--- src/rtl/pipe_ctrl_pkg.sv ---
// Shared constants for the pipeline sequencing controller: FSM encoding,
// forwarding-mux select codes and the default memory timeout.
package pipe_ctrl_pkg;

  localparam logic [1:0] ST_BOOT     = 2'd0;
  localparam logic [1:0] ST_RUN      = 2'd1;
  localparam logic [1:0] ST_MEM_WAIT = 2'd2;

  localparam logic [1:0] FWD_RF    = 2'b00;
  localparam logic [1:0] FWD_EXMEM = 2'b10;
  localparam logic [1:0] FWD_MEMWB = 2'b01;

  localparam int MEM_TIMEOUT_DEF = 16;

endpackage

--- src/rtl/pipe_hazard_ctrl_fwd_sel.sv ---
// EX operand forwarding select for one source register; the younger EX/MEM
// result wins over MEM/WB, and register 0 is never forwarded.
module fwd_sel
  import pipe_ctrl_pkg::*;
#(
  parameter int AW = 5
) (
  input  logic [AW-1:0] src,
  input  logic [AW-1:0] mem_rd,
  input  logic          mem_regw,
  input  logic [AW-1:0] wb_rd,
  input  logic          wb_regw,
  output logic [1:0]    sel
);

  always_comb begin
    sel = FWD_RF;
    if (mem_regw && (mem_rd != '0) && (mem_rd == src)) begin
      sel = FWD_EXMEM;
    end else if (wb_regw && (wb_rd != '0) && (wb_rd == src)) begin
      sel = FWD_MEMWB;
    end
  end

endmodule

--- src/rtl/pipe_hazard_ctrl.sv ---
// Five-stage MIPS sequencing controller: BOOT/RUN/MEM_WAIT FSM, freeze on data
// memory wait, branch/load-use/jump handling, forwarding. Optional perf
// counters are built only when PIPE_PERF_CNT_EN is defined.
module pipe_hazard_ctrl
  import pipe_ctrl_pkg::*;
#(
  parameter int AW          = 5,
  parameter int MEM_TIMEOUT = MEM_TIMEOUT_DEF
) (
  input  logic          clk,
  input  logic          rst_n,
  input  logic [AW-1:0] id_rs,
  input  logic [AW-1:0] id_rt,
  input  logic          id_use_rs,
  input  logic          id_use_rt,
  input  logic          id_jump,
  input  logic [AW-1:0] ex_rs,
  input  logic [AW-1:0] ex_rt,
  input  logic [AW-1:0] ex_rd,
  input  logic          ex_regw,
  input  logic          ex_memtoreg,
  input  logic          ex_br_taken,
  input  logic [AW-1:0] mem_rd,
  input  logic          mem_regw,
  input  logic          mem_req,
  input  logic          mem_ready,
  input  logic [AW-1:0] wb_rd,
  input  logic          wb_regw,
  output logic          pc_en,
  output logic          ifid_en,
  output logic          idex_en,
  output logic          exmem_en,
  output logic          ifid_flush,
  output logic          idex_flush,
  output logic          memwb_bubble,
  output logic [1:0]    fwd_a,
  output logic [1:0]    fwd_b,
  output logic          mem_err,
  output logic [31:0]   stall_cnt,
  output logic [31:0]   flush_cnt
);

  localparam logic [7:0] WAIT_LAST = 8'(MEM_TIMEOUT - 1);

  logic [1:0] state_q, state_d;
  logic [7:0] wait_cnt_q, wait_cnt_d;
  logic       mem_err_q, mem_err_d;
  logic       active, freeze, load_use;
  logic [1:0] fwd_a_sel, fwd_b_sel;

  fwd_sel #(.AW(AW)) u_fwd_a (
    .src(ex_rs), .mem_rd(mem_rd), .mem_regw(mem_regw),
    .wb_rd(wb_rd), .wb_regw(wb_regw), .sel(fwd_a_sel)
  );

  fwd_sel #(.AW(AW)) u_fwd_b (
    .src(ex_rt), .mem_rd(mem_rd), .mem_regw(mem_regw),
    .wb_rd(wb_rd), .wb_regw(wb_regw), .sel(fwd_b_sel)
  );

  assign load_use = ex_memtoreg && ex_regw && (ex_rd != '0) &&
                    ((id_use_rs && (ex_rd == id_rs)) ||
                     (id_use_rt && (ex_rd == id_rt)));

  // The cycle that sees mem_ready or the timeout already runs unfrozen.
  always_comb begin
    state_d    = state_q;
    wait_cnt_d = wait_cnt_q;
    mem_err_d  = mem_err_q;
    active     = 1'b0;
    freeze     = 1'b0;
    case (state_q)
      ST_BOOT: state_d = ST_RUN;
      ST_RUN: begin
        active = 1'b1;
        if (mem_req && !mem_ready) begin
          freeze     = 1'b1;
          wait_cnt_d = '0;
          state_d    = ST_MEM_WAIT;
        end
      end
      ST_MEM_WAIT: begin
        active = 1'b1;
        if (mem_ready) begin
          wait_cnt_d = '0;
          state_d    = ST_RUN;
        end else if (wait_cnt_q == WAIT_LAST) begin
          mem_err_d  = 1'b1;
          wait_cnt_d = '0;
          state_d    = ST_RUN;
        end else begin
          freeze     = 1'b1;
          wait_cnt_d = wait_cnt_q + 8'd1;
        end
      end
      default: state_d = ST_BOOT;
    endcase
  end

  always_comb begin
    pc_en        = 1'b0;
    ifid_en      = 1'b0;
    idex_en      = 1'b0;
    exmem_en     = 1'b0;
    ifid_flush   = 1'b0;
    idex_flush   = 1'b0;
    memwb_bubble = 1'b0;
    if (!active) begin
      ifid_flush   = 1'b1;
      idex_flush   = 1'b1;
      memwb_bubble = 1'b1;
    end else if (freeze) begin
      memwb_bubble = 1'b1;
    end else begin
      pc_en    = 1'b1;
      ifid_en  = 1'b1;
      idex_en  = 1'b1;
      exmem_en = 1'b1;
      if (ex_br_taken) begin
        ifid_flush = 1'b1;
        idex_flush = 1'b1;
      end else if (load_use) begin
        pc_en      = 1'b0;
        ifid_en    = 1'b0;
        idex_flush = 1'b1;
      end else if (id_jump) begin
        ifid_flush = 1'b1;
      end
    end
  end

  assign fwd_a   = active ? fwd_a_sel : FWD_RF;
  assign fwd_b   = active ? fwd_b_sel : FWD_RF;
  assign mem_err = mem_err_q;

  always_ff @(posedge clk or negedge rst_n) begin
    if (!rst_n) begin
      state_q    <= ST_BOOT;
      wait_cnt_q <= '0;
      mem_err_q  <= 1'b0;
    end else begin
      state_q    <= state_d;
      wait_cnt_q <= wait_cnt_d;
      mem_err_q  <= mem_err_d;
    end
  end

`ifdef PIPE_PERF_CNT_EN
  logic [31:0] stall_cnt_q, stall_cnt_d;
  logic [31:0] flush_cnt_q, flush_cnt_d;

  always_comb begin
    stall_cnt_d = stall_cnt_q;
    flush_cnt_d = flush_cnt_q;
    if (active && !pc_en) stall_cnt_d = stall_cnt_q + 32'd1;
    if ((state_q == ST_RUN) && ifid_flush) flush_cnt_d = flush_cnt_q + 32'd1;
  end

  always_ff @(posedge clk or negedge rst_n) begin
    if (!rst_n) begin
      stall_cnt_q <= '0;
      flush_cnt_q <= '0;
    end else begin
      stall_cnt_q <= stall_cnt_d;
      flush_cnt_q <= flush_cnt_d;
    end
  end

  assign stall_cnt = stall_cnt_q;
  assign flush_cnt = flush_cnt_q;
`else
  assign stall_cnt = '0;
  assign flush_cnt = '0;
`endif

endmodule

--- config.mk ---
export PLATFORM = asap7
export DESIGN_NAME = pipe_hazard_ctrl
export DESIGN_NICKNAME = d
export VERILOG_FILES = /design/src/rtl/pipe_ctrl_pkg.sv /design/src/rtl/pipe_hazard_ctrl_fwd_sel.sv /design/src/rtl/pipe_hazard_ctrl.sv
export SDC_FILE = /design/constraint.sdc
export NUM_CORES = 1
export LEC_CHECK = 0
export ABC_CLOCK_PERIOD_IN_PS = 360
export BUFFER_PORTS_ARGS = -buffer_cell BUFx2_ASAP7_75t_R
export CAP_MARGIN = 0
export CORE_MARGIN = 1
export CORE_UTILIZATION = 48
export CORNER = BC
export CTS_BUF_LIST = BUFx8_ASAP7_75t_R
export DETAILED_ROUTE_END_ITERATION = 7
export PLACE_DENSITY = 0.9
export SLEW_MARGIN = 20
export SYNTH_ARGS = -nofsm -noshare
export SYNTH_HDL_FRONTEND = slang
export SYNTH_SLANG_ARGS = --single-unit
--- constraint.sdc ---
# times in ps, capacitances in fF
create_clock -name clk -period 360 [get_ports clk]
set_clock_uncertainty 10 [all_clocks]
set_input_delay 54 -clock clk [delete_from_list [all_inputs] [get_ports clk]]
set_output_delay 54 -clock clk [all_outputs]
set_load 2 [all_outputs]
==> flow_summary.toml, run 1 <==
[run_status]
status = "completed"

[clock_network]
h-tree-depth = 1
hold_buffers = 0
cts_buffers = 3
cts_sinks = 11
path_clk_slew_ps = 9
cts_buffer_depth = 2
cts_tree = "done"
ctsResizeCount = 0
clk_latency_ps = 32
cts-root-buf = "BUFx8"
cts_setup_buffers = 0

[critical_path]
worstPathMaxFanout = 5
crit_path_end_kind = "output pin"
crit_arrival_ps = 241
startpoint_type = "flip-flop"
cp.required_ps = 296
ff2ff_setup_slack_ps = 144
crit_type = "reg -> out"

[floorplanning]
ios = 123
dieArea_sq_um = 76.3
core_sq_um = 43.4
die_h_um = 8.73
num_rows = 24
start_util_pct = 50.2
die_x_um = 8.73

[yosys]
yosysTopAreaCellShare_pct = 22.4
avgSynthCellArea_sq_um = 0.115
ys_types = 31
synth_top_area_cell = "BUFx2"
synth_seq_area_share_pct = 19.2
async_flop_share_pct = 100
mappedNetlistArea_sq_um = 21.8
syn_inst = 189
synth_common_cells = "BUFx2 (67), XNOR2x2 (30), DFFASRHQNx1 (11)"
synth_area_leaders = "BUFx2 (22%), XNOR2x2 (22%), DFFASRHQNx1 (19%), AND3x1 (4.0%), AND4x1 (3.3%)"
yosysMostFrequentCell = "BUFx2"
synth_ff_type = "DFFASRHQNx1"
ys_warn_count = 1
synth_seq_cells = 11

[sta]
slew_viol_final = 0
rsz0062_at_grt = "false"
fin_crit_sh_pct = 84.8
setup_viol = 0
setup_slack_ps = 54.7
min_period_ps = 305
timing.setup.tns_ps = 0
max_freq_mhz = 3280
finalHoldViolCount = 0
relSlewSlack_pct = 84.8
worst_pin_slew_ps = 48.6

[grt]
grt_max_degree = 12
grt_pass1_wl_um = 769
track_usage_pct = 7.90
grt_pass1_vias = 1768
grt_overflow = 0

[detailed_routing]
drc = 0
dr_total_vias = 1638
routed-wl-m3_um = 224
dr.max_layer_used = "M5"
firstDrtPassIters = 4
avgViaCountPerCell = 5.39
wl_per_cell_um = 1.54
drt_wl_total_um = 468
drt-initial-drc-count = 13
ant_nets = 0
wl_m2_um = 120
dr_wl_m4_um = 72

[cells_and_area]
final_util_pct = 60.2
syn_to_final_growth_pct = 20.0
nets = 304
diodes = 0
drive_above_1_share_pct = 41.4

[placed_design]
place.gp.congestion = 0.522
preCtsSetupSlack_ps = 89.9
io_buffers = 58
dpl.hpwl_um = 439

[power_and_ir_drop]
power_density_nw_per_um2 = 11400
power.leakage_nw = 14.1
ir_drop_mv = 2.06

[hold_path]
hold_class = "in -> async"

[flow_run]
maxCapViolCount = 0
## where the power goes
part / switching, W / total (W) / internal [W]
combinational: 0.0000952 / 0.000181 / 0.0000857
sequential: 0.0000150 / 0.0000620 / 0.0000470
clock: 0.0000171 / 0.0000553 / 0.0000382
total: 0.000127 / 0.000298 / 0.000171
## per-layer routing
metal	global-route usage (%)	up-vias
M1	-	620
M2	11.6	762
M3	16.8	168
M4	5.25	88
M5	5.05	0
M6	0	0
M7	0	-
## cells by family after synthesis
group                  after synthesis  synth area share, %
AO/OA/AOI/OAI                       20                 10.9
AND/OR/NAND/NOR                     47                 20.5
XOR/XNOR                            33                 24.3
buffers and inverters               76                 24.7
flip-flops                          11                 19.2
other                                2                0.402
## layout by cell type, fill, tap and decap left out, types with 5 or more instances in the layout
| master | netlist | routed |
|---|---|---|
| BUFx2 | 67 | 58 |
| DFFASRHQNx1 | 11 | 11 |
| TIELOx1 | 1 | 64 |
| XNOR2x2 | 30 | 30 |
| AO21x1 | 6 | 6 |
| NAND2x1 | 8 | 8 |
| OAI21x1 | 5 | 5 |
| TIEHIx1 | 1 | 11 |
| INVx1 | 8 | 9 |
| NOR2x1 | 5 | 5 |
| AND3x1 | 10 | 10 |
| AND4x1 | 7 | 7 |
## worst paths after layout
check	start	end	cells after the start
worst max register to register	state_q[1]	wait_cnt_q[1]	5
worst min register to register	mem_err	mem_err	1
max in group asynchronous	rst_n	wait_cnt_q[2]	1
min in group clk	mem_err	mem_err	1
worst max-delay path	wait_cnt_q[0]	ifid_flush	6
worst min-delay path	rst_n	wait_cnt_q[5]	1
## registers in the layout (all words and copies together) (netlist names)
| signal | cells |
|---|---|
| state_q | 2 |
| wait_cnt_q | 8 |
| mem_err | 1 |
## cell type report
class	instances	area [sq um]
fill	241	17.3
multi-input combinational	100	12.1
timing repair buffer	58	4.23
sequential	11	4.17
tie	75	3.28
tap	48	1.40
clock buffer	3	0.525
inverter	8	0.350
clock inverter	1	0.0437
## worst max-delay path, cell delays in order (launching register included)
cell,delay [ps]
DFFASRHQNx1,53
OR4x2,43
OR3x2,31
AO221x1,34
AND2x4,20
AOI211x1,10
BUFx2,17
## through the flow
stage                     hold WS [ps]  instance area [sq um]  instances  power, W
after floorplan                   25.8                   25.0        262  0.000221
after global placement            28.3                   25.6        300  0.000241
after detailed placement          28.7                   25.6        300  0.000244
after CTS                         12.9                   26.1        304  0.000299
after global routing              12.7                   26.1        304  0.000310
final                             12.7                   26.1        304  0.000298
Note: power is estimated with default switching activity, not from simulation.
==> run 2: changes to the inputs <==
- ABC_CLOCK_PERIOD_IN_PS: 360 -> 260
- CORE_UTILIZATION: 48 -> 40
- PLACE_DENSITY: 0.9 -> 0.8
- clock period: 360 -> 260 ps (I/O delays scaled with it)
==> flow_summary.toml, run 2 (synthesized netlist as in run 1, its figures left out) <==
[clock_network]
cts_buffers = 3
cts_tree = "done"
cts_buffer_depth = 2
path_clk_slew_ps = 8
h-tree-depth = 1
cts_sinks = 11
cts-root-buf = "BUFx8"
clk_latency_ps = 32

[critical_path]
worstPathMaxFanout = 2
startpoint_type = "flip-flop"
crit_type = "reg -> out"
cp.required_ps = 211
crit_arrival_ps = 204
worst_r2r_startpoint = "state_q[1]"
crit_path_start = "wait_cnt_q[3]"
crit_path_end_kind = "output pin"

[cells_and_area]
diodes = 0
nets = 314
drive_above_1_share_pct = 44.0
largest_register_ffs = 8
top_register = "wait_cnt_q"
syn_to_final_growth_pct = 25.2
final_cell_mix = "TIELOx1 (64), BUFx2 (58), XNOR2x2 (30)"
final_common_cell = "TIELOx1"

[sta]
max_freq_mhz = 3950
worst_pin_slew_ps = 36.6
fin_crit_sh_pct = 97.3
min_period_ps = 253
finalHoldViolCount = 0
holdWs_ps = 9.74
rsz0062_at_grt = "false"
relSlewSlack_pct = 88.6
timing.setup.tns_ps = 0
slew_viol_final = 0
setup_viol = 0

[detailed_routing]
ant_nets = 0
drt-initial-drc-count = 6
wl_per_cell_um = 1.46
avgViaCountPerCell = 5.34
drt_wl_total_um = 466
dr_total_vias = 1710
firstDrtPassIters = 2
drc = 0

[power_and_ir_drop]
power.leakage_nw = 15.3
ir_drop_mv = 3.00
power_density_nw_per_um2 = 16400

[floorplanning]
num_rows = 27
die_x_um = 9.38
die_h_um = 9.38
start_util_pct = 40.7
dieArea_sq_um = 87.9
ios = 123
core_sq_um = 53.5

[grt]
grt_pass1_wl_um = 727
track_usage_pct = 6.39
grt_overflow = 0
grt_pass1_vias = 1766
grt_max_degree = 12

[flow_run]
maxCapViolCount = 0

[placed_design]
dpl.hpwl_um = 427
place.gp.congestion = 0.531
io_buffers = 58

[run_status]
status = "completed"

[hold_path]
hold_class = "in -> async"
-- run 2: cell count changes in the layout (fill, tap and decap cells not counted), sizes merged --
| cell | delta |
|---|---|
| BUF | +10 |
-- run 2: layout make-up --
| cell class | instances | area [sq um] |
|---|---|---|
| fillers | 294 | 26.3 |
| clock inverters | 1 | 0.0437 |
| repair buffers | 68 | 5.16 |
| flip-flops and latches | 11 | 4.17 |
| multi-input cells | 100 | 12.1 |
| inverters | 8 | 0.350 |
| clock buffers | 3 | 0.525 |
| tie cells | 75 | 3.28 |
| well taps | 54 | 1.57 |
-- run 2: per-layer routing --
metal  track usage, %  wire (um)
M2               9.25        120
M3               12.5        210
M4               4.78         67
M5               5.20         67
M6                  0          0
M7                  0          0
-- run 2: worst paths after layout --
kind | end | slack (ps) | depth (start not counted)
setup / recovery | ifid_flush | 7 | 6
max in group asynchronous | wait_cnt_q[1] | 221 | 2
hold reg to reg | mem_err | 29 | 1
min in group clk | state_q[0] | 21 | 3
hold / removal | wait_cnt_q[0] | 10 | 2
setup reg to reg | wait_cnt_q[1] | 45 | 6
-- run 2: worst max-delay path, stage by stage (launching register included) --
cell,delay [ps]
DFFASRHQNx1,42
OR4x2,34
OR3x2,26
AO221x2,28
AND2x4,15
AOI211x1,10
BUFx3,15
-- run 2: power breakdown --
group	total [W]	switching (W)	internal [W]
Clock	0.0000759	0.0000230	0.0000529
Sequential	0.0000733	0.00000830	0.0000650
Combinational	0.000297	0.000150	0.000146
Total	0.000446	0.000182	0.000264
-- run 2: timing repair --
action / 4_1_cts / 5_1_grt
setup buffers: 4 / 3
hold buffers: 1 / 0
pin swaps: 3 / 0
resized for setup: 2 / 0
endpoints found under the hold margin: 11 / 0
setup endpoints to repair: 8 / 6
-- run 2: through the flow --
| step | std cells | setup WS, ps | area [sq um] | total power, W | util, % |
|---|---|---|---|---|---|
| global placement | 308 | 13.9 | 25.9 | 0.000343 | 48.4 |
| CTS | 317 | 0.956 | 27.0 | 0.000441 | 50.4 |
| detailed placement | 308 | 12.5 | 25.9 | 0.000345 | 48.4 |
| finish | 320 | 7.05 | 27.3 | 0.000446 | 50.9 |
| global route | 320 | 3.55 | 27.3 | 0.000461 | 50.9 |
| floorplan | 262 | 22.1 | 25.0 | 0.000306 | - |
==> run 3: changes to the inputs <==
--- a/config.mk
+++ b/config.mk
@@ -9,4 +9,5 @@
 export BUFFER_PORTS_ARGS = -buffer_cell BUFx2_ASAP7_75t_R
 export CAP_MARGIN = 0
+export CORE_ASPECT_RATIO = 1.5
 export CORE_MARGIN = 1
 export CORE_UTILIZATION = 40
==> constraint.sdc (replaced) <==
# times in ps, capacitances in fF
create_clock -name clk -period 260 [get_ports clk]
set_clock_uncertainty 10 [all_clocks]
set_input_delay 13 -clock clk [delete_from_list [all_inputs] [get_ports clk]]
set_output_delay 13 -clock clk [all_outputs]
set_load 2 [all_outputs]
==> flow_summary.toml, run 3 (synthesized netlist as in run 1, its figures left out) <==
[floorplanning]
dieArea_sq_um = 88.5
core_sq_um = 53.4
die_x_um = 8.02
num_rows = 33
ios = 123
die_h_um = 11.0
start_util_pct = 40.8

[critical_path]
critical-path-top-delay-family = "simple AND/OR/NAND/NOR gates"
slowest_delay_ps = 48
worstPathMaxFanout = 5
cp_cell_sequence = "OR4x2 > OR3x2 > AO221x2 > AND2x4 > AOI211x1 > BUFx2"
r2r_end = "wait_cnt_q[1]"
crit_arrival_ps = 230
worst_r2r_startpoint = "state_q[1]"
cp.required_ps = 237
critPathBufInv = 1
ff2ff_setup_slack_ps = 44
critPathSlowestCell = "DFFASRHQNx1"
cp.depth = 6
crit_end = "ifid_flush"
crit_path_end_kind = "output pin"
crit_path_start = "wait_cnt_q[2]"
crit_type = "reg -> out"
startpoint_type = "flip-flop"
r2r_cells = 5

[detailed_routing]
wl_per_cell_um = 1.38
routed-wl-m3_um = 210
firstDrtPassIters = 3
dr_total_vias = 1588
wl_m2_um = 114
dr_wl_m4_um = 67
ant_nets = 0
drt-initial-drc-count = 3
drc = 0
drt_wl_total_um = 452
avgViaCountPerCell = 4.86

[grt]
grt_pass1_vias = 1776
grt_overflow = 0
grt_pass1_wl_um = 729
track_usage_pct = 6.34
grt_max_degree = 12

[sta]
relSlewSlack_pct = 84.8
rsz0062_at_grt = "false"
min_period_ps = 253
setup_viol = 0
timing.setup.tns_ps = 0
worst_pin_slew_ps = 48.6
slew_viol_final = 0
fin_crit_sh_pct = 97.2
max_freq_mhz = 3960
finalHoldViolCount = 0
holdWs_ps = 4.79

[cells_and_area]
final_util_pct = 50.6
largest_register_ffs = 8
instances_no_fill = 327
nets = 309
top_register = "wait_cnt_q"
diodes = 0
final_common_cell = "TIELOx1"
fillCellCount = 281
drive_above_1_share_pct = 42.9
syn_to_final_growth_pct = 24.2
final_cell_mix = "TIELOx1 (64), BUFx2 (62), XNOR2x2 (30)"
design_area_sq_um = 27.0

[flow_run]
maxCapViolCount = 0

[hold_path]
hold_class = "in -> reg"

[power_and_ir_drop]
swShare_pct = 42.1
combPwrFrac_pct = 62.1
ir_drop_mv = 3.24
p_sw_w = 0.000176
clock_power_share_pct = 18.2
internal-power_w = 0.000242
power_density_nw_per_um2 = 15500
power.leakage_nw = 14.4
seqPwrFrac_pct = 19.7

[run_status]
status = "completed"

[placed_design]
placed_area_sq_um = 26.1
io_buffers = 58
place.gp.congestion = 0.554
dpl.cell_count = 318
dpl.hpwl_um = 422

[clock_network]
cts_buffers = 3
cts_sinks = 11
h-tree-depth = 1
cts-root-buf = "BUFx8"
cts_tree = "done"
path_clk_slew_ps = 9
clk_latency_ps = 32
cts_buffer_depth = 2
run 3: changes by cell type in the layout (fill, tap and decap cells not counted), sizes merged:
cell,previous run,this run
BUF,71,66
run 3: how the worst min path moves through the flow:
stage | from | endpoint | slack, ps | cells past startpoint
6_report | mem_ready | state_q[0] | 5 | 4
4_1_cts | mem_ready | state_q[0] | 4 | 4
3_3_place_gp | rst_n | mem_err | 8 | 1
5_1_grt | mem_ready | state_q[0] | 7 | 4
3_5_place_dp | rst_n | mem_err | 7 | 1
2_1_floorplan | rst_n | mem_err | -14 | 0
run 3: power by group through the flow:
stage	combinational, W	clock, W	sequential [W]
floorplan	0.000227	0	0.0000788
global placement	0.000249	0	0.0000855
detailed placement	0.000251	0	0.0000862
CTS	0.000260	0.0000771	0.0000823
global route	0.000273	0.0000793	0.0000836
finish	0.000260	0.0000761	0.0000825
run 3: timing repair:
item / 4_1_cts / 5_1_grt
hold endpoints to repair: 12 / 0
setup buffers: 1 / 0
hold buffers: 4 / 0
pin swaps: 0 / 0
setup endpoints to repair: 1 / 1
gates resized for setup: 0 / 1
run 3: worst reg2reg max path, stage by stage (launching register included):
cell and delay (ps):
DFFASRHQNx1 53, INVx1 22, OR4x1 40, AND2x2 26, AO21x1 27, OA211x2 33
run 3: per-layer routing:
metal,up-vias,part of all wire [%],GRT usage (%)
M6,0,0,0
M5,0,13,4.99
M3,157,46,12.3
M7,-,0,0
M1,630,-,-
M2,737,25,9.34
M4,64,15,4.99
run 3: final cells by class:
cell class / count / area (sq um) / share of cell area, %
Multi-Input combinational cell: 100 / 12.1 / 44.9
Clock buffer: 3 / 0.525 / 1.94
Inverter: 8 / 0.350 / 1.29
Clock inverter: 1 / 0.0437 / 0.162
Tap cell: 66 / 1.92 / 7.12
Sequential cell: 11 / 4.17 / 15.4
Timing Repair Buffer: 63 / 4.61 / 17.0
Tie cell: 75 / 3.28 / 12.1
run 3: through the flow:
step / power, W / worst slack, ps
detailed placement: 0.000337 / 32.8
finish: 0.000418 / 7.40
CTS: 0.000420 / 3.50
global route: 0.000436 / 2.79
floorplan: 0.000306 / 48.1
global placement: 0.000335 / 34.1
